This design was run with a modified .lib file in place of the original IHP SG13G2 PDK's. Gate delays, capacitances and power were changed (see the excerpt below), so these are not the results of the original IHP SG13G2. The PDK's .lef, .gds and wire RC files are unchanged.

**src/rtl/lcp_pkg.sv**
```systemverilog
// rtl/lcp_pkg.sv - shared types, encodings and reset table for logic_chain_puzzle
//
// Purpose: op encodings, key codes, FSM state type, LED patterns, the
// initial operand byte table and small helper functions used by the
// logic_chain_puzzle top and its lockout timer.
// Ports: none (package).
package lcp_pkg;

  // Stage operators, in the order a key press advances them.
  typedef enum logic [1:0] {
    OP_AND  = 2'd0,
    OP_OR   = 2'd1,
    OP_XOR  = 2'd2,
    OP_XNOR = 2'd3
  } op_t;

  typedef enum logic [1:0] {
    ST_EVAL = 2'd0,
    ST_IDLE = 2'd1,
    ST_LOCK = 2'd2,
    ST_DONE = 2'd3
  } state_t;

  localparam logic [3:0] KEY_SUBMIT = 4'd0;
  localparam logic [3:0] KEY_STAR   = 4'd10;
  localparam logic [3:0] KEY_HASH   = 4'd11;

  localparam logic [7:0] LED_MODE0 = 8'hFF;
  localparam logic [7:0] LED_MODE1 = 8'h00;
  localparam logic [7:0] LED_DONE  = 8'h0F;
  localparam logic [7:0] LED_LOCK  = 8'hAA;

  // Entry i is the reset byte of nums[i]; entry 0 sits in the low byte.
  localparam logic [8:0][7:0] INIT_BYTES = {
    8'hAA, 8'hF0, 8'hDE, 8'hBC, 8'h9A, 8'h78, 8'h56, 8'h34, 8'h12
  };

  // Reset operand replicated to 16 bits; callers keep the low W bits.
  function automatic logic [15:0] init_num(input logic [3:0] idx);
    return {INIT_BYTES[idx], INIT_BYTES[idx]};
  endfunction

  function automatic logic [15:0] apply_op(input op_t op,
                                           input logic [15:0] a,
                                           input logic [15:0] b);
    case (op)
      OP_AND:  return a & b;
      OP_OR:   return a | b;
      OP_XOR:  return a ^ b;
      default: return ~(a ^ b);
    endcase
  endfunction

  function automatic op_t next_op(input op_t op);
    return op_t'(op + 2'd1);
  endfunction

endpackage

```
**src/rtl/lcp_lock_timer.sv**
```systemverilog
// rtl/lcp_lock_timer.sv - lockout down-counter for logic_chain_puzzle
//
// Purpose: after load, counts LOCK_CYCLES cycles of count=1 and pulses
// expire during the last of them, so the owner leaves its lock state after
// exactly LOCK_CYCLES cycles.
// Ports:
//   clk     in  clock
//   rst_n   in  async active-low reset
//   load    in  (re)start the lockout period
//   count   in  high while the owner is locked
//   expire  out high in the final locked cycle
module lcp_lock_timer #(
  parameter int LOCK_CYCLES = 50_000_000
) (
  input  logic clk,
  input  logic rst_n,
  input  logic load,
  input  logic count,
  output logic expire
);

  localparam int CW = (LOCK_CYCLES > 1) ? $clog2(LOCK_CYCLES + 1) : 1;

  logic [CW-1:0] cnt;

  // load presets LOCK_CYCLES-1 so the values LOCK_CYCLES-1..0 span the period.
  always_ff @(posedge clk or negedge rst_n) begin
    if (!rst_n) begin
      cnt <= '0;
    end else if (load) begin
      cnt <= CW'(LOCK_CYCLES - 1);
    end else if (count && (cnt != '0)) begin
      cnt <= cnt - 1'b1;
    end
  end

  assign expire = count && !load && (cnt == '0);

endmodule

```
**src/rtl/logic_chain_puzzle.sv**
```systemverilog
// rtl/logic_chain_puzzle.sv - chained bitwise-logic puzzle with keypad editing
//
// Purpose: holds N_OPS+1 operands and N_OPS operators, folds them one stage
// per cycle under control of the dip switches, lets the keypad invert
// operands / rotate operators, and checks the result against TARGET.
// Optional feature: define LOGIC_CHAIN_LOCKOUT_EN to lock the keypad for
// LOCK_CYCLES cycles after MAX_FAIL failed submits.
// Ports:
//   clk        in   clock
//   rst_n      in   async active-low reset
//   enable     in   gates key handling and the result pulses
//   dip_sw     in   stage k active when bit k = 1
//   key_valid  in   one-cycle key strobe
//   key_value  in   0 submit, 1..9 digit, 10 '*', 11 '#'
//   seg_data   out  eight 4-bit display digits
//   led_out    out  mode / status indicator
//   busy       out  evaluation in progress
//   clear, correct, fail  out  one-cycle result pulses
module logic_chain_puzzle
  import lcp_pkg::*;
#(
  parameter int            N_OPS       = 8,
  parameter int            W           = 8,
  parameter logic [W-1:0]  TARGET      = {W{1'b1}},
  parameter int            MAX_FAIL    = 3,
  parameter int            LOCK_CYCLES = 50_000_000
) (
  input  logic             clk,
  input  logic             rst_n,
  input  logic             enable,
  input  logic [N_OPS-1:0] dip_sw,
  input  logic             key_valid,
  input  logic [3:0]       key_value,
  output logic [31:0]      seg_data,
  output logic [7:0]       led_out,
  output logic             busy,
  output logic             clear,
  output logic             correct,
  output logic             fail
);

  state_t           state;
  logic [3:0]       stage;
  logic [W-1:0]     nums [N_OPS+1];
  op_t              ops  [N_OPS];
  logic [W-1:0]     acc;
  logic [W-1:0]     result;
  logic [N_OPS-1:0] dip_q;
  logic             edit_mode;
  logic [7:0]       led_q;
  logic             clear_q;
  logic             correct_q;
  logic             fail_q;

  logic             dip_chg;
  logic             key_ok;
  logic             key_digit;
  logic             fail_key;
  logic [W-1:0]     acc_in;
  logic [W-1:0]     acc_next;
  logic             stage_dip;
  op_t              stage_op;
  logic [W-1:0]     stage_num;

  assign dip_chg   = (dip_sw != dip_q);
  assign key_ok    = enable && key_valid && (state == ST_IDLE);
  assign key_digit = (key_value >= 4'd1) && (key_value <= 4'(N_OPS));
  assign fail_key  = key_ok && (key_value == KEY_SUBMIT) && (result != TARGET);

  // Stage 0 seeds the accumulator from nums[0] rather than the stale acc.
  always_comb begin
    acc_in    = (stage == 4'd0) ? nums[0] : acc;
    stage_dip = 1'b0;
    stage_op  = OP_AND;
    stage_num = '0;
    for (int k = 0; k < N_OPS; k++) begin
      if (stage == 4'(k)) begin
        stage_dip = dip_q[k];
        stage_op  = ops[k];
        stage_num = nums[k+1];
      end
    end
    acc_next = stage_dip ? W'(apply_op(stage_op, 16'(acc_in), 16'(stage_num)))
                         : acc_in;
  end

`ifdef LOGIC_CHAIN_LOCKOUT_EN
  localparam int FW = (MAX_FAIL > 1) ? $clog2(MAX_FAIL + 1) : 1;

  logic [FW-1:0] fail_cnt;
  logic          lock_load;
  logic          lock_expire;

  // The fail that brings fail_cnt up to MAX_FAIL starts the lockout.
  assign lock_load = fail_key && (fail_cnt == FW'(MAX_FAIL - 1));

  always_ff @(posedge clk or negedge rst_n) begin
    if (!rst_n) begin
      fail_cnt <= '0;
    end else if ((state == ST_LOCK) && lock_expire) begin
      fail_cnt <= '0;
    end else if (fail_key) begin
      fail_cnt <= fail_cnt + 1'b1;
    end
  end

  lcp_lock_timer #(
    .LOCK_CYCLES (LOCK_CYCLES)
  ) u_lock_timer (
    .clk    (clk),
    .rst_n  (rst_n),
    .load   (lock_load),
    .count  (state == ST_LOCK),
    .expire (lock_expire)
  );
`else
  logic unused_lock_cfg;
  assign unused_lock_cfg = (MAX_FAIL > 0) && (LOCK_CYCLES > 0);
`endif

  always_ff @(posedge clk or negedge rst_n) begin
    if (!rst_n) begin
      state     <= ST_EVAL;
      stage     <= 4'd0;
      acc       <= '0;
      result    <= '0;
      dip_q     <= '0;
      edit_mode <= 1'b0;
      led_q     <= LED_MODE0;
      clear_q   <= 1'b0;
      correct_q <= 1'b0;
      fail_q    <= 1'b0;
      for (int i = 0; i <= N_OPS; i++) nums[i] <= W'(init_num(4'(i)));
      for (int i = 0; i < N_OPS; i++)  ops[i]  <= OP_AND;
    end else begin
      clear_q   <= 1'b0;
      correct_q <= 1'b0;
      fail_q    <= 1'b0;
      // dip_q freezes while locked/done so a change made then is seen on return to IDLE.
      if ((state == ST_IDLE) || (state == ST_EVAL)) dip_q <= dip_sw;

      case (state)
        ST_EVAL: begin
          if (dip_chg) begin
            stage <= 4'd0;
          end else begin
            acc <= acc_next;
            if (stage == 4'(N_OPS - 1)) begin
              result <= acc_next;
              stage  <= 4'd0;
              state  <= ST_IDLE;
            end else begin
              stage <= stage + 4'd1;
            end
          end
        end

        ST_IDLE: begin
          if (dip_chg) begin
            state <= ST_EVAL;
            stage <= 4'd0;
          end
          // Key outcomes are written after the dip check so they take priority.
          if (key_ok) begin
            case (key_value)
              KEY_SUBMIT: begin
                edit_mode <= 1'b0;
                if (result == TARGET) begin
                  clear_q   <= 1'b1;
                  correct_q <= 1'b1;
                  state     <= ST_DONE;
                  led_q     <= LED_DONE;
                end else begin
                  fail_q <= 1'b1;
                  led_q  <= LED_MODE0;
`ifdef LOGIC_CHAIN_LOCKOUT_EN
                  if (lock_load) begin
                    state <= ST_LOCK;
                    led_q <= LED_LOCK;
                  end
`endif
                end
              end
              KEY_STAR: begin
                edit_mode <= ~edit_mode;
                led_q     <= edit_mode ? LED_MODE0 : LED_MODE1;
              end
              KEY_HASH: begin
                for (int i = 0; i <= N_OPS; i++) nums[i] <= W'(init_num(4'(i)));
                for (int i = 0; i < N_OPS; i++)  ops[i]  <= OP_AND;
                edit_mode <= 1'b0;
                led_q     <= LED_MODE0;
                state     <= ST_EVAL;
                stage     <= 4'd0;
              end
              default: begin
                if (key_digit) begin
                  for (int k = 0; k < N_OPS; k++) begin
                    if (key_value == 4'(k + 1)) begin
                      if (!edit_mode) nums[k] <= ~nums[k];
                      else            ops[k]  <= next_op(ops[k]);
                    end
                  end
                  state <= ST_EVAL;
                  stage <= 4'd0;
                end
              end
            endcase
          end
        end

`ifdef LOGIC_CHAIN_LOCKOUT_EN
        ST_LOCK: begin
          if (lock_expire) begin
            state <= ST_IDLE;
            led_q <= LED_MODE0;
          end
        end
`endif

        ST_DONE: begin
          led_q <= LED_DONE;
        end

        default: begin
          state <= ST_IDLE;
          led_q <= LED_MODE0;
        end
      endcase
    end
  end

  // Narrow results show one bit per digit; wide results show plain hex.
  generate
    if (W <= 8) begin : g_bit_digits
      for (genvar i = 0; i < 8; i++) begin : g_digit
        if (i < W) begin : g_live
          assign seg_data[4*i +: 4] = {3'b000, result[i]};
        end else begin : g_blank
          assign seg_data[4*i +: 4] = 4'h0;
        end
      end
    end else begin : g_hex
      assign seg_data = 32'(result);
    end
  endgenerate

  assign led_out = led_q;
  assign busy    = (state == ST_EVAL);
  assign clear   = clear_q   & enable;
  assign correct = correct_q & enable;
  assign fail    = fail_q    & enable;

endmodule
```
**config.mk**
```make
export PLATFORM = ihp-sg13g2
export DESIGN_NAME = logic_chain_puzzle
export DESIGN_NICKNAME = d
export VERILOG_FILES = /design/src/rtl/lcp_pkg.sv /design/src/rtl/lcp_lock_timer.sv /design/src/rtl/logic_chain_puzzle.sv
export SDC_FILE = /design/constraint.sdc
export NUM_CORES = 1
export LEC_CHECK = 0
export BUFFER_PORTS_ARGS = -buffer_cell sg13g2_buf_2
export CORE_ASPECT_RATIO = 0.7
export CORE_MARGIN = 20
export CORE_UTILIZATION = 30
export CTS_BUF_LIST = sg13g2_buf_4
export CTS_CLUSTER_DIAMETER = 100
export CTS_CLUSTER_SIZE = 5
export DETAILED_ROUTE_END_ITERATION = 7
export LIB_FILES = /design/modified/sg13g2_stdcell_typ_1p20V_25C.lib
export SYNTH_ARGS = -nofsm -noshare
export SYNTH_HDL_FRONTEND = slang
export SYNTH_SLANG_ARGS = --single-unit
export TNS_END_PERCENT = 5
```
**constraint.sdc**
```tcl
create_clock -name clk -period 4.29 [get_ports clk]
set_input_delay 0.429 -clock clk [delete_from_list [all_inputs] [get_ports clk]]
set_output_delay 0.429 -clock clk [all_outputs]
set_load 0.05 [all_outputs]
```
**ihp-sg13g2_excerpts/config.mk**
```make
# Some lines of ihp-sg13g2/config.mk
# A value set with ?= is a default, which the design's own settings replace.
export DONT_USE_CELLS += \
sg13g2_lgcp_1 \
sg13g2_sighold \
sg13g2_slgcp_1 \
sg13g2_dfrbp_2
export IO_PLACER_V ?= Metal2
export IO_PLACER_H ?= Metal3
export MIN_ROUTING_LAYER    ?= Metal2
export MAX_ROUTING_LAYER    ?= Metal5
```
**ihp-sg13g2_excerpts/tech.lef**
```lef
# Some lines of ihp-sg13g2/lef/sg13g2_tech.lef
LAYER Metal2
  TYPE ROUTING ;
  DIRECTION VERTICAL ;
  PITCH 0.48 ;
  WIDTH 0.20 ;
END Metal2
LAYER Metal3
  TYPE ROUTING ;
  DIRECTION HORIZONTAL ;
  PITCH 0.42 ;
  WIDTH 0.20 ;
END Metal3
LAYER Metal4
  TYPE ROUTING ;
  DIRECTION VERTICAL ;
  PITCH 0.48 ;
  WIDTH 0.20 ;
END Metal4
LAYER Metal5
  TYPE ROUTING ;
  DIRECTION HORIZONTAL ;
  PITCH 0.42 ;
  WIDTH 0.20 ;
END Metal5
# Some lines of ihp-sg13g2/lef/sg13g2_stdcell.lef
SITE CoreSite
  CLASS CORE ;
  SIZE 0.48 BY 3.78 ;
END CoreSite
```
**ihp-sg13g2_excerpts/setRC.tcl**
```tcl
# Some lines of ihp-sg13g2/setRC.tcl
# kohm/um and pF/um, for estimates until the routed wires are extracted.
set_layer_rc -layer Metal2 -resistance 2.53519E-03 -capacitance 1.69121E-04
set_layer_rc -layer Metal3 -resistance 1.54329E-03 -capacitance 1.82832E-04
set_layer_rc -layer Metal4 -resistance 6.31424E-04 -capacitance 1.66454E-04
set_layer_rc -layer Metal5 -resistance 6.84051E-04 -capacitance 8.57431E-05
set_wire_rc -signal -resistance 2.07259E-03 -capacitance 1.73072E-04
set_wire_rc -clock -resistance 2.48603E-03 -capacitance 1.44812E-04
```
**ihp-sg13g2_excerpts/modified/cells.lib**
```liberty
/* modified .lib (not the original values) */
/* An excerpt, not the whole library; the values are the modified ones that the flow read. It holds,
   for a selection of cell families, the type with the most instances after synthesis. It also
   covers part of the worst setup path after layout. Delay tables are given for some arcs of that
   path, cut to the rows and columns near its slews and loads. Where several tables fit an arc's
   edges, the slowest sets its delay; tables that set no delay on this path are left out. The other
   tables are samples, cut to their first index points. Everything else is left out. */
/* /design/modified/sg13g2_stdcell_typ_1p20V_25C.lib (modified) */
library (sg13g2_stdcell_typ_1p20V_25C) {
  delay_model : table_lookup;
  capacitive_load_unit (1,pf);
  leakage_power_unit : "1pW";
  time_unit : "1ns";
  voltage_unit : "1V";
  input_threshold_pct_fall : 50;
  input_threshold_pct_rise : 50;
  nom_voltage : 1.2;
  output_threshold_pct_fall : 50;
  output_threshold_pct_rise : 50;
  slew_lower_threshold_pct_fall : 20;
  slew_lower_threshold_pct_rise : 20;
  slew_upper_threshold_pct_fall : 80;
  slew_upper_threshold_pct_rise : 80;
  power_lut_template (POWER_7x7ds1) {
    variable_1 : input_transition_time;
    variable_2 : total_output_net_capacitance;
  }
  lu_table_template (TIMING_DELAY_7x7ds1) {
    variable_1 : input_net_transition;
    variable_2 : total_output_net_capacitance;
  }
  power_lut_template (passive_POWER_7x1ds1) {
    variable_1 : input_transition_time;
  }
  cell (sg13g2_a21oi_1) {
    area : 9.072;
    cell_leakage_power : 190.032;
    pin (Y) {
      direction : "output";
      function : "!((A1*A2)+B1)";
    }
    pin (A1) {
      direction : "input";
      capacitance : 0.00418935;
    }
    pin (A2) {
      direction : "input";
      capacitance : 0.00423879;
    }
    pin (B1) {
      direction : "input";
      capacitance : 0.00400082;
    }
  }
  cell (sg13g2_a22oi_1) {
    area : 10.8486;
    pin (Y) {
      direction : "output";
      function : "!((A1*A2)+(B1*B2))";
      timing () {
        related_pin : "B2";
        timing_sense : negative_unate;
        timing_type : combinational;
        when : "(A1 * !A2)";
        cell_rise (TIMING_DELAY_7x7ds1) {
          index_1 ("0.0186, 0.0966");
          index_2 ("0.001, 0.0234, 0.039");
          values ( \
            "0.061096, 0.226615, 0.339173", \
            "0.0958979, 0.270816, 0.38381" \
          );
        }
      }
    }
    pin (A1) {
      direction : "input";
      capacitance : 0.00431402;
    }
    pin (A2) {
      direction : "input";
      capacitance : 0.00430301;
    }
    pin (B1) {
      direction : "input";
      capacitance : 0.00422264;
    }
    pin (B2) {
      direction : "input";
      capacitance : 0.00419139;
    }
  }
  cell (sg13g2_and2_1) {
    area : 9.072;
    cell_leakage_power : 207.791;
    pin (X) {
      direction : "output";
      function : "(A*B)";
    }
    pin (A) {
      direction : "input";
      capacitance : 0.00239001;
    }
    pin (B) {
      direction : "input";
      capacitance : 0.00238395;
    }
  }
  cell (sg13g2_and3_1) {
    area : 12.7008;
    pin (X) {
      direction : "output";
      function : "(A*B*C)";
      timing () {
        related_pin : "C";
        timing_sense : positive_unate;
        timing_type : combinational;
        cell_rise (TIMING_DELAY_7x7ds1) {
          index_1 ("0.3294, 0.6408");
          index_2 ("0.001, 0.0234, 0.039");
          values ( \
            "0.348667, 0.500731, 0.584382", \
            "0.435044, 0.598979, 0.683426" \
          );
        }
      }
    }
    pin (A) {
      direction : "input";
      capacitance : 0.00238358;
    }
    pin (B) {
      direction : "input";
      capacitance : 0.00236355;
    }
    pin (C) {
      direction : "input";
      capacitance : 0.00237113;
    }
  }
  cell (sg13g2_buf_1) {
    area : 7.2576;
    cell_leakage_power : 248.213;
    pin (X) {
      direction : "output";
      function : "A";
      timing () {
        related_pin : "A";
        timing_sense : positive_unate;
        timing_type : combinational;
        cell_rise (TIMING_DELAY_7x7ds1) {
          index_1 ("0.3294, 0.6408");
          index_2 ("0.039, 0.0648");
          values ( \
            "0.295423, 0.381356", \
            "0.35054, 0.436364" \
          );
        }
      }
    }
    pin (A) {
      direction : "input";
      capacitance : 0.00312348;
    }
  }
  cell (sg13g2_dfrbpq_1) {
    area : 48.9888;
    cell_leakage_power : 1148.66;
    pin (Q) {
      direction : "output";
      function : "IQ";
      timing () {
        related_pin : "CLK";
        timing_sense : non_unate;
        timing_type : rising_edge;
        cell_fall (TIMING_DELAY_7x7ds1) {
          index_1 ("0.0186, 0.0966");
          index_2 ("0.001, 0.0234, 0.039");
          values ( \
            "0.269999, 0.365957, 0.426529", \
            "0.335815, 0.431993, 0.492805" \
          );
        }
      }
    }
    pin (CLK) {
      direction : "input";
      capacitance : 0.00293586;
      internal_power () {
        rise_power (passive_POWER_7x1ds1) {
          index_1 ("0.0186, 0.0966");
          values ( \
            "0.0167911, 0.016204" \
          );
        }
      }
    }
    pin (D) {
      direction : "input";
      capacitance : 0.0015048;
    }
    pin (RESET_B) {
      direction : "input";
      capacitance : 0.00539186;
    }
    ff (IQ,IQN) {
      clear : "RESET_B'";
      clocked_on : "CLK";
      next_state : "D";
    }
  }
  cell (sg13g2_inv_1) {
    area : 5.4432;
    cell_leakage_power : 123.486;
    pin (Y) {
      direction : "output";
      function : "!(A)";
      timing () {
        related_pin : "A";
        timing_sense : negative_unate;
        timing_type : combinational;
        cell_rise (TIMING_DELAY_7x7ds1) {
          index_1 ("0.0186, 0.0966");
          index_2 ("0.001, 0.0234, 0.039");
          values ( \
            "0.038456, 0.158757, 0.239616", \
            "0.0744885, 0.238199, 0.32228" \
          );
        }
      }
    }
    pin (A) {
      direction : "input";
      capacitance : 0.00352696;
    }
  }
  cell (sg13g2_mux2_1) {
    area : 18.144;
    cell_leakage_power : 339.948;
    pin (X) {
      direction : "output";
      function : "(!S*A0)+(S*A1)";
      timing () {
        related_pin : "A0";
        timing_sense : positive_unate;
        timing_type : combinational;
        cell_rise (TIMING_DELAY_7x7ds1) {
          index_1 ("0.0186, 0.0966");
          index_2 ("0.001, 0.0234");
          values ( \
            "0.080873, 0.153164", \
            "0.117227, 0.189858" \
          );
        }
      }
      internal_power () {
        related_pin : "S";
        rise_power (POWER_7x7ds1) {
          index_1 ("0.0186, 0.0966");
          index_2 ("0.001, 0.0234, 0.039");
          values ( \
            "0.0130705, 0.0136186, 0.0136582", \
            "0.012939, 0.0134593, 0.0135434" \
          );
        }
      }
    }
    pin (A0) {
      direction : "input";
      capacitance : 0.00397619;
    }
    pin (A1) {
      direction : "input";
      capacitance : 0.00412499;
    }
    pin (S) {
      direction : "input";
      capacitance : 0.00722194;
    }
  }
  cell (sg13g2_nand2_1) {
    area : 7.2576;
    cell_leakage_power : 99.9321;
    pin (Y) {
      direction : "output";
      function : "!(A*B)";
    }
    pin (A) {
      direction : "input";
      capacitance : 0.00389601;
    }
    pin (B) {
      direction : "input";
      capacitance : 0.00402046;
    }
  }
  cell (sg13g2_nand2b_1) {
    area : 9.072;
    pin (Y) {
      direction : "output";
      function : "!(!A_N*B)";
      timing () {
        related_pin : "B";
        timing_sense : negative_unate;
        timing_type : combinational;
        cell_fall (TIMING_DELAY_7x7ds1) {
          index_1 ("0.174, 0.3294");
          index_2 ("0.001, 0.0234");
          values ( \
            "0.11163, 0.29427", \
            "0.139131, 0.36966" \
          );
        }
      }
    }
    pin (A_N) {
      direction : "input";
      capacitance : 0.00302694;
    }
    pin (B) {
      direction : "input";
      capacitance : 0.00408425;
    }
  }
  cell (sg13g2_nor2_1) {
    area : 7.2576;
    cell_leakage_power : 126.044;
    pin (Y) {
      direction : "output";
      function : "!(A+B)";
    }
    pin (A) {
      direction : "input";
      capacitance : 0.00319271;
    }
    pin (B) {
      direction : "input";
      capacitance : 0.00306501;
    }
  }
  cell (sg13g2_nor4_2) {
    area : 21.7728;
    pin (Y) {
      direction : "output";
      function : "!(A+B+C+D)";
      timing () {
        related_pin : "A";
        timing_sense : negative_unate;
        timing_type : combinational;
        cell_rise (TIMING_DELAY_7x7ds1) {
          index_1 ("0.0966, 0.174");
          index_2 ("0.001, 0.0468, 0.078");
          values ( \
            "0.150326, 0.453332, 0.656878", \
            "0.168645, 0.474819, 0.678597" \
          );
        }
      }
    }
    pin (A) {
      direction : "input";
      capacitance : 0.00604682;
    }
    pin (B) {
      direction : "input";
      capacitance : 0.00600302;
    }
    pin (C) {
      direction : "input";
      capacitance : 0.00595566;
    }
    pin (D) {
      direction : "input";
      capacitance : 0.00581067;
    }
  }
  cell (sg13g2_o21ai_1) {
    area : 9.072;
    cell_leakage_power : 163.366;
    pin (Y) {
      direction : "output";
      function : "!((A1+A2)*B1)";
      timing () {
        related_pin : "B1";
        timing_sense : negative_unate;
        timing_type : combinational;
        when : "(!A1 * A2)";
        cell_rise (TIMING_DELAY_7x7ds1) {
          index_1 ("0.174, 0.3294, 0.6408");
          index_2 ("0.0234, 0.039");
          values ( \
            "0.328375, 0.431839", \
            "0.432421, 0.558358", \
            "0.587589, 0.754775" \
          );
        }
      }
      internal_power () {
        related_pin : "B1";
        rise_power (POWER_7x7ds1) {
          index_1 ("0.0186, 0.0966, 0.174");
          index_2 ("0.001, 0.0234, 0.039");
          values ( \
            "0.00239933, 0.00312693, 0.00311613", \
            "0.00218205, 0.00279254, 0.00284775", \
            "0.00239212, 0.0025876, 0.00278078" \
          );
        }
      }
    }
    pin (A1) {
      direction : "input";
      capacitance : 0.00424815;
    }
    pin (A2) {
      direction : "input";
      capacitance : 0.00420916;
    }
    pin (B1) {
      direction : "input";
      capacitance : 0.00404413;
    }
  }
  cell (sg13g2_or2_1) {
    area : 9.072;
    cell_leakage_power : 214.854;
    pin (X) {
      direction : "output";
      function : "(A+B)";
      timing () {
        related_pin : "A";
        timing_sense : positive_unate;
        timing_type : combinational;
        cell_rise (TIMING_DELAY_7x7ds1) {
          index_1 ("0.0186, 0.0966");
          index_2 ("0.001, 0.0234, 0.039");
          values ( \
            "0.0732767, 0.159043, 0.215506", \
            "0.12159, 0.208036, 0.264568" \
          );
        }
      }
    }
    pin (A) {
      direction : "input";
      capacitance : 0.00325875;
    }
    pin (B) {
      direction : "input";
      capacitance : 0.0030322;
    }
  }
  cell (sg13g2_tielo) {
    area : 7.2576;
    cell_leakage_power : 94.2922;
    pin (L_LO) {
      direction : "output";
      function : "0";
    }
  }
  cell (sg13g2_xnor2_1) {
    area : 14.5152;
    cell_leakage_power : 321.366;
    pin (Y) {
      direction : "output";
      function : "!(A^B)";
      timing () {
        related_pin : "A";
        timing_sense : non_unate;
        timing_type : combinational;
        cell_rise (TIMING_DELAY_7x7ds1) {
          index_1 ("0.0186, 0.0966");
          index_2 ("0.001, 0.0234, 0.039");
          values ( \
            "0.0859458, 0.294536, 0.436628", \
            "0.129462, 0.345361, 0.488029" \
          );
        }
      }
    }
    pin (A) {
      direction : "input";
      capacitance : 0.00646506;
    }
    pin (B) {
      direction : "input";
      capacitance : 0.00585156;
    }
  }
}
```
The following results are with the modified .lib, not the original.
Word-level counts from Yosys, hierarchy flattened
Cells that the tools add are included.
{"block": "totals", "inputBits": 16, "mem_bits_rw": 0, "word_cells": 218, "memories": 0, "ff_bits": 121, "rom_bits": 0, "latch_bits": 0}
{"block": "op_classes", "shift": 0, "n_mux": 92, "n_eq_ne": 28, "order_cmp": 2, "div": 0, "n_addsub": 9, "multipliers": 0, "n_bitwise": 19, "reduce_logical": 43}
{"cell": "$mux 8", "n": 29}
{"cell": "$pmux 64 s2", "n": 1}
{"cell": "$reduce_and 6->1", "n": 16}
{"cell": "$not 8->8", "n": 9}
{"cell": "$pmux 8 s3", "n": 3}
{"cell": "$mux 64", "n": 1}
{"cell": "$mux 2", "n": 30}
{"cell": "$eq 4x3->1 const B", "n": 8}
{"cell": "$pmux 16 s2", "n": 1}
{"cell": "$reduce_bool 2->1", "n": 12}
{"cell": "$mux 4", "n": 5}
{"cell": "$add 2x1->2 const B", "n": 8}
{"cell": "$eq 4x2->1 const B", "n": 4}
{"cell": "$mux 1", "n": 16}
{"cell": "$mux 16", "n": 1}
{"cell": "$pmux 4 s2", "n": 2}
{"cell": "$eq 4x4->1 const B", "n": 3}
{"cell": "$pmux 2 s3", "n": 2}
{"cell": "$reduce_and 3->1", "n": 4}
{"cell": "$and 8x8->8", "n": 1}
{"cell": "$eq 4x1->1 const B", "n": 2}
{"cell": "$eq 8x8->1 const B", "n": 1}
{"cell": "$logic_not 4->1", "n": 2}
{"cell": "$ne 8x8->1", "n": 1}
{"cell": "other kinds (18)", "n": 31}

Logic depth before layout (Yosys ltp)
{"block": "depth", "word_depth": 13, "mapped_depth": 11}

Worst setup path after synthesis
No wires, ideal clock.
{"block": "synth_path", "path_type": "reg2reg", "from": "reg stage[0]", "to": "reg acc[4]", "slack_ns": 1.855, "path_buffers": 2, "synth_period_minus_slack_ns": 2.435, "arrival_time_ns": 2.185, "stages_incl_launch_ff": 9, "cell_sequence": "dfrbpq_1 buf_16 nor4_2 buf_8 o21ai_1 and3_1 a22oi_1 and4_1 a22oi_1"}
{"block": "synth_between", "elab_chain_cells": 13}
{"element": "from (decl)", "line_no": "logic_chain_puzzle.sv:43", "source": "logic [3:0] stage;"}
{"element": "from (signal assigned)", "line_no": "logic_chain_puzzle.sv:153", "source": "stage <= stage + 4'd1;"}
{"element": "$logic_not 4->1", "line_no": "logic_chain_puzzle.sv:72, logic_chain_puzzle.sv:77"}
{"element": "$mux 8 (8 in a row)", "line_no": "logic_chain_puzzle.sv:77", "source": "if (stage == 4'(k)) begin"}
{"element": "$xor 8x8->8", "line_no": "lcp_pkg.sv:49, lcp_pkg.sv:50"}
{"element": "$not 8->8", "line_no": "lcp_pkg.sv:50", "source": "default: return ~(a ^ b);"}
{"element": "$pmux 8 s3", "line_no": "lcp_pkg.sv:46", "source": "case (op)"}
{"element": "$mux 8 *", "line_no": "logic_chain_puzzle.sv:83", "source": "acc_next = stage_dip ? W'(apply_op(stage_op, 16'(acc_in), 16'(stage_num)))"}
{"element": "to (signal assigned)", "line_no": "logic_chain_puzzle.sv:147", "source": "acc <= acc_next;"}
{"element": "to (decl)", "line_no": "logic_chain_puzzle.sv:46", "source": "logic [W-1:0] acc;"}
Mark *: on every way between the ends. The rest lies on a longest branch, timed or not.
A chain may end at the register's enable or synchronous reset.

Worst setup path in the final report
{"block": "layout_path", "from": "reg stage[1]", "to": "reg acc[1]"}
Same word-level chain as after synthesis.

Use of the excerpt's cells after synthesis
{"lib_cell": "o21ai_1", "n": 117, "area_um2": 1061.4}
{"lib_cell": "dfrbpq_1", "n": 115, "area_um2": 5633.7}
{"lib_cell": "nand2_1", "n": 93, "area_um2": 675.0}
{"lib_cell": "buf_1", "n": 64, "area_um2": 464.5}
{"lib_cell": "nor2_1", "n": 52, "area_um2": 377.4}
{"lib_cell": "mux2_1", "n": 38, "area_um2": 689.5}
{"lib_cell": "a21oi_1", "n": 35, "area_um2": 317.5}
{"lib_cell": "a22oi_1", "n": 23, "area_um2": 249.5}
{"lib_cell": "and2_1", "n": 22, "area_um2": 199.6}
{"lib_cell": "or2_1", "n": 20, "area_um2": 181.4}
{"lib_cell": "and3_1", "n": 19, "area_um2": 241.3}
{"lib_cell": "nand2b_1", "n": 19, "area_um2": 172.4}
{"lib_cell": "inv_1", "n": 19, "area_um2": 103.4}
{"lib_cell": "xnor2_1", "n": 10, "area_um2": 145.2}
{"lib_cell": "nor4_2", "n": 1, "area_um2": 21.8}
{"lib_cell": "tielo", "n": 1, "area_um2": 7.3}
{"lib_cell": "other types (20)", "n": 153, "area_um2": 1825.3}
{"lib_cell": "all cells", "n": 801, "area_um2": 12366.1}

Slew, load and delay along the final worst setup path
Loads are pin plus wire capacitance. Wire resistance can move a delay away from a plain table lookup.
{"block": "layout_path_start", "path_type": "reg2reg", "launch_clk_at_ns": 0.5223}
{"lib_cell": "dfrbpq_1", "arc": "CLK->Q", "edge_in_out": "rise->fall", "wire_delay_in_ns": 0.0000, "input_slew_ns": 0.0442, "fanout": 5, "load_pF": 0.0273, "arc_delay_ns": 0.4026}
{"lib_cell": "buf_1", "arc": "A->X", "edge_in_out": "fall->fall", "wire_delay_in_ns": 0.0003, "input_slew_ns": 0.1563, "fanout": 7, "load_pF": 0.0383, "arc_delay_ns": 0.2302}
{"lib_cell": "nor4_2", "arc": "A->Y", "edge_in_out": "fall->rise", "wire_delay_in_ns": 0.0002, "input_slew_ns": 0.1494, "fanout": 8, "load_pF": 0.0511, "arc_delay_ns": 0.4951}
{"lib_cell": "buf_1", "arc": "A->X", "edge_in_out": "rise->rise", "wire_delay_in_ns": 0.0020, "input_slew_ns": 0.5235, "fanout": 8, "load_pF": 0.0410, "arc_delay_ns": 0.3360}
{"lib_cell": "nand2b_1", "arc": "B->Y", "edge_in_out": "rise->fall", "wire_delay_in_ns": 0.0009, "input_slew_ns": 0.2088, "fanout": 1, "load_pF": 0.0196, "arc_delay_ns": 0.2778}
{"lib_cell": "o21ai_1", "arc": "B1->Y", "edge_in_out": "fall->rise", "wire_delay_in_ns": 0.0005, "input_slew_ns": 0.2189, "fanout": 6, "load_pF": 0.0267, "arc_delay_ns": 0.3813}
{"lib_cell": "and3_1", "arc": "C->X", "edge_in_out": "rise->rise", "wire_delay_in_ns": 0.0003, "input_slew_ns": 0.5220, "fanout": 1, "load_pF": 0.0047, "arc_delay_ns": 0.4285}
{"lib_cell": "a22oi_1", "arc": "B1->Y", "edge_in_out": "rise->fall", "wire_delay_in_ns": 0.0000, "input_slew_ns": 0.0908, "fanout": 2, "load_pF": 0.0074, "arc_delay_ns": 0.1162}
{"lib_cell": "and4_1", "arc": "D->X", "edge_in_out": "fall->fall", "wire_delay_in_ns": 0.0001, "input_slew_ns": 0.1603, "fanout": 1, "load_pF": 0.0049, "arc_delay_ns": 0.2823}
{"lib_cell": "a22oi_1", "arc": "B2->Y", "edge_in_out": "fall->rise", "wire_delay_in_ns": 0.0000, "input_slew_ns": 0.0688, "fanout": 1, "load_pF": 0.0029, "arc_delay_ns": 0.0983}
{"block": "layout_capture", "arrival_time_ns": 3.5750, "required_ns": 4.5713, "slack_ns": 0.9963}

The following results are with the modified .lib, not the original.
==> flow_metrics.env <==
export IMPL_status="finished, violations left"
export IMPL_violations="fanout limit"
export IMPL_setup_violations=0
export IMPL_syn_inst=801
export IMPL_internal_power_mw=2.78
export IMPL_cts_inserted_buffers=49
export IMPL_ys_ff_latch=115
export IMPL_p_per_area_mw_per_mm2=242
export IMPL_drc_errors=0
export IMPL_grt_max_degree=17
export IMPL_clkPwrFrac_pct=26.7
export IMPL_drt_iter0_drc=355
export IMPL_cp_buffers_inverters=2
export IMPL_skew_ns=0.0149
export IMPL_max_clock_freq_mhz=304
export IMPL_ctsRootBufferMaster="buf_4"
export IMPL_relSlewSlack_pct=62.6
export IMPL_sw_frac_of_total_pct=13.6
export IMPL_cp_required_ns=4.57
export IMPL_drv_slew=0
export IMPL_rsz0062_at_grt="no"
export IMPL_ys_flop_type="dfrbpq_1"
export IMPL_synthesis_area_mm2=0.0124
export IMPL_die_area_mm2=0.0593
export IMPL_ys_types=36
export IMPL_yosysMostFrequentCell="o21ai_1"
export IMPL_synth_top_area_share_pct=45.6
export IMPL_clk_latency_ns=0.53
export IMPL_critical_path_class="reg -> reg"
export IMPL_wl_per_cell_um=29.0
export IMPL_cts_setup_buffers=0
export IMPL_num_vias=5879
export IMPL_ant_nets=0
export IMPL_gp_congestion=0.522
export IMPL_htree_levels=5
export IMPL_yosys_top_cells_area="dfrbpq_1, o21ai_1, mux2_1, nand2_1, buf_1"
export IMPL_crit_fanout=8
export IMPL_first_global_vias=6072
export IMPL_taps=0
export IMPL_holdBufCountCts=0
export IMPL_min_path_type="in -> reg"
export IMPL_core_mm2=0.0403
export IMPL_fanout_violations=1
export IMPL_start_util_pct=30.7
export IMPL_slowest_delay_ns=0.50
export IMPL_drv_cap=0
export IMPL_num_rows=44
export IMPL_antenna_found_initial=0
export IMPL_viasPerCell=6.53
export IMPL_finalSetupTns_ns=0
export IMPL_ir_worst_vdd_mv=3.66
export IMPL_syn_avg_cell_area_um2=15.4
export IMPL_pwr_share_comb_pct=3.5
export IMPL_cts_tree="built"
export IMPL_crit_slowest_cell="nor4_2"
export IMPL_nFillCells=2660
export IMPL_yosys_area_top_type="dfrbpq_1"
export IMPL_cts_resized=0
export IMPL_dieHeight_um=210
export IMPL_dr_pass1_iters=4
export IMPL_clock_sinks=115
export IMPL_crit_arrival_ns=3.57
export IMPL_period_share_pct=76.8
export IMPL_layout_drive_gt1_share_pct=10.0
export IMPL_grt_pass1_wl_um=40300
export IMPL_worstPathCellList="buf_1 > nor4_2 > buf_1 > nand2b_1 > o21ai_1 > and3_1 > a22oi_1 > and4_1 > a22oi_1"
export IMPL_finalHoldViolCount=0
export IMPL_critical_path_top_delay_family="simple AND/OR/NAND/NOR gates"
export IMPL_seq_power_share_pct=69.8
export IMPL_seq_area_frac_synth_pct=45.6
export IMPL_worst_pin_slew_ns=0.939
export IMPL_area_growth_pct=7.66
export IMPL_startpoint_type="register"
export IMPL_grt_remaining_overflow=0
export IMPL_min_period_ns=3.29
export IMPL_diodes=0
export IMPL_netSwitchingPower_uw=437
export IMPL_leakagePower_nw=2870
export IMPL_whs_ns=0.160
export IMPL_ioPinCount=60
export IMPL_yosysWarnings=1
export IMPL_rrSetupSlack_ns=1.0
export IMPL_clkTransAtPathRegs_ns=0.04
export IMPL_wl_um=26100
export IMPL_die_w_um=283
export IMPL_final_nets=905
export IMPL_port_buffers=35
export IMPL_hpwlAfterDp_um=20500
export IMPL_track_usage_pct=5.79
export IMPL_synthTopCellsByCount="o21ai_1, dfrbpq_1, nand2_1, buf_1, nor2_1"
export IMPL_cp_end_kind="register"
export IMPL_cts_buffer_depth=3
[layout by cell type, fill, tap and decap left out, types with 2 or more instances in the layout]
| master | netlist | final |
|---|---|---|
| nor2b_1 | 9 | 9 |
| a221oi_1 | 7 | 7 |
| nand2b_1 | 19 | 19 |
| dfrbpq_1 | 115 | 115 |
| or4_1 | 3 | 3 |
| or2_1 | 20 | 20 |
| or3_1 | 5 | 5 |
| nor2_2 | 2 | 2 |
| tielo | 1 | 24 |
| mux2_1 | 38 | 38 |
| nand4_1 | 13 | 13 |
| nand3_1 | 22 | 22 |
| mux4_1 | 3 | 3 |
| and2_1 | 22 | 22 |
| a21oi_1 | 35 | 35 |
| a22oi_1 | 23 | 23 |
| nor4_1 | 10 | 10 |
| nor2_1 | 52 | 52 |
| xnor2_1 | 10 | 10 |
| nand2_1 | 93 | 93 |
| and4_1 | 13 | 13 |
| buf_4 | 6 | 49 |
| nor3_1 | 20 | 20 |
| inv_1 | 19 | 32 |
| o21ai_1 | 117 | 117 |
| buf_2 | 20 | 35 |
| buf_1 | 64 | 73 |
| nand3b_1 | 6 | 6 |
| a21o_1 | 7 | 7 |
| and3_1 | 19 | 19 |
[worst paths after layout]
| kind | startpoint | endpoint | depth (start not counted) |
|---|---|---|---|
| worst max-delay path | stage[1] | acc[1] | 9 |
| worst min-delay path | dip_sw[7] | dip_q[7] | 2 |
| worst max register to register | stage[1] | acc[1] | 9 |
| worst min register to register | result[6] | result[6] | 2 |
| max in group asynchronous | rst_n | acc[6] | 4 |
| min in group asynchronous | rst_n | nums[8] | 1 |
[state kept, by name, summed over array words and instances, names as in the netlist]
register / cells
acc: 8
correct_q: 1
dip_q: 8
edit_mode: 1
fail_q: 1
led_out: 2
nums: 64
ops: 16
result: 8
stage: 4
state: 2
[kinds of logic (layout without fill, tap and decap cells)]
family / count (synthesis) / after routing / share of synthesized area, %
AOI/OAI and AO/OA: 189 / 189 / 14.7
muxes: 41 / 41 / 6.50
DFF: 115 / 115 / 45.6
other: 1 / 24 / 0.0587
xor gates and xnor gates: 10 / 10 / 1.17
and+or+nand+nor: 330 / 330 / 24.2
buffers and inverters: 115 / 191 / 7.85
[layer usage]
metal	track usage (%)	wire length, µm	vias to the layer above	part of all wire (%)
Metal5	0	10	-	0.038
Metal4	0.0725	603	2	2.3
Metal3	11.3	13900	120	53
Metal2	11.8	11600	2741	44
Metal1	-	-	3016	-
[power groups by stage]
stage | registers [mW] | logic [mW] | clock network [mW]
2_1_floorplan | 2.28 | 0.0810 | 0
3_3_place_gp | 2.28 | 0.111 | 0
3_5_place_dp | 2.28 | 0.111 | 0
4_1_cts | 2.25 | 0.112 | 0.864
5_1_grt | 2.25 | 0.122 | 0.926
6_report | 2.25 | 0.113 | 0.862
[cell type report]
cell class	count	area, µm²	share of cell area (%)
clock buffer	49	711	5.34
tie	24	174	1.31
multi-input combinational	570	5760	43.2
inverter	21	122	0.913
sequential	115	5630	42.3
clock inverter	13	70.8	0.531
timing repair buffer	108	847	6.36
[stage by stage]
step | util, % | power (mW) | instance area, µm² | cells | worst slack [ns]
final | 33.0 | 3.22 | 13300 | 900 | 0.996
after global routing | 33.0 | 3.30 | 13300 | 900 | 0.774
after CTS | 33.0 | 3.23 | 13300 | 900 | 1.01
after detailed placement | 31.1 | 2.39 | 12500 | 838 | 1.01
after global placement | 31.1 | 2.39 | 12500 | 838 | 1.08
after floorplan | - | 2.36 | 12500 | 824 | 1.85
Note: power is estimated with default switching activity, not from simulation.
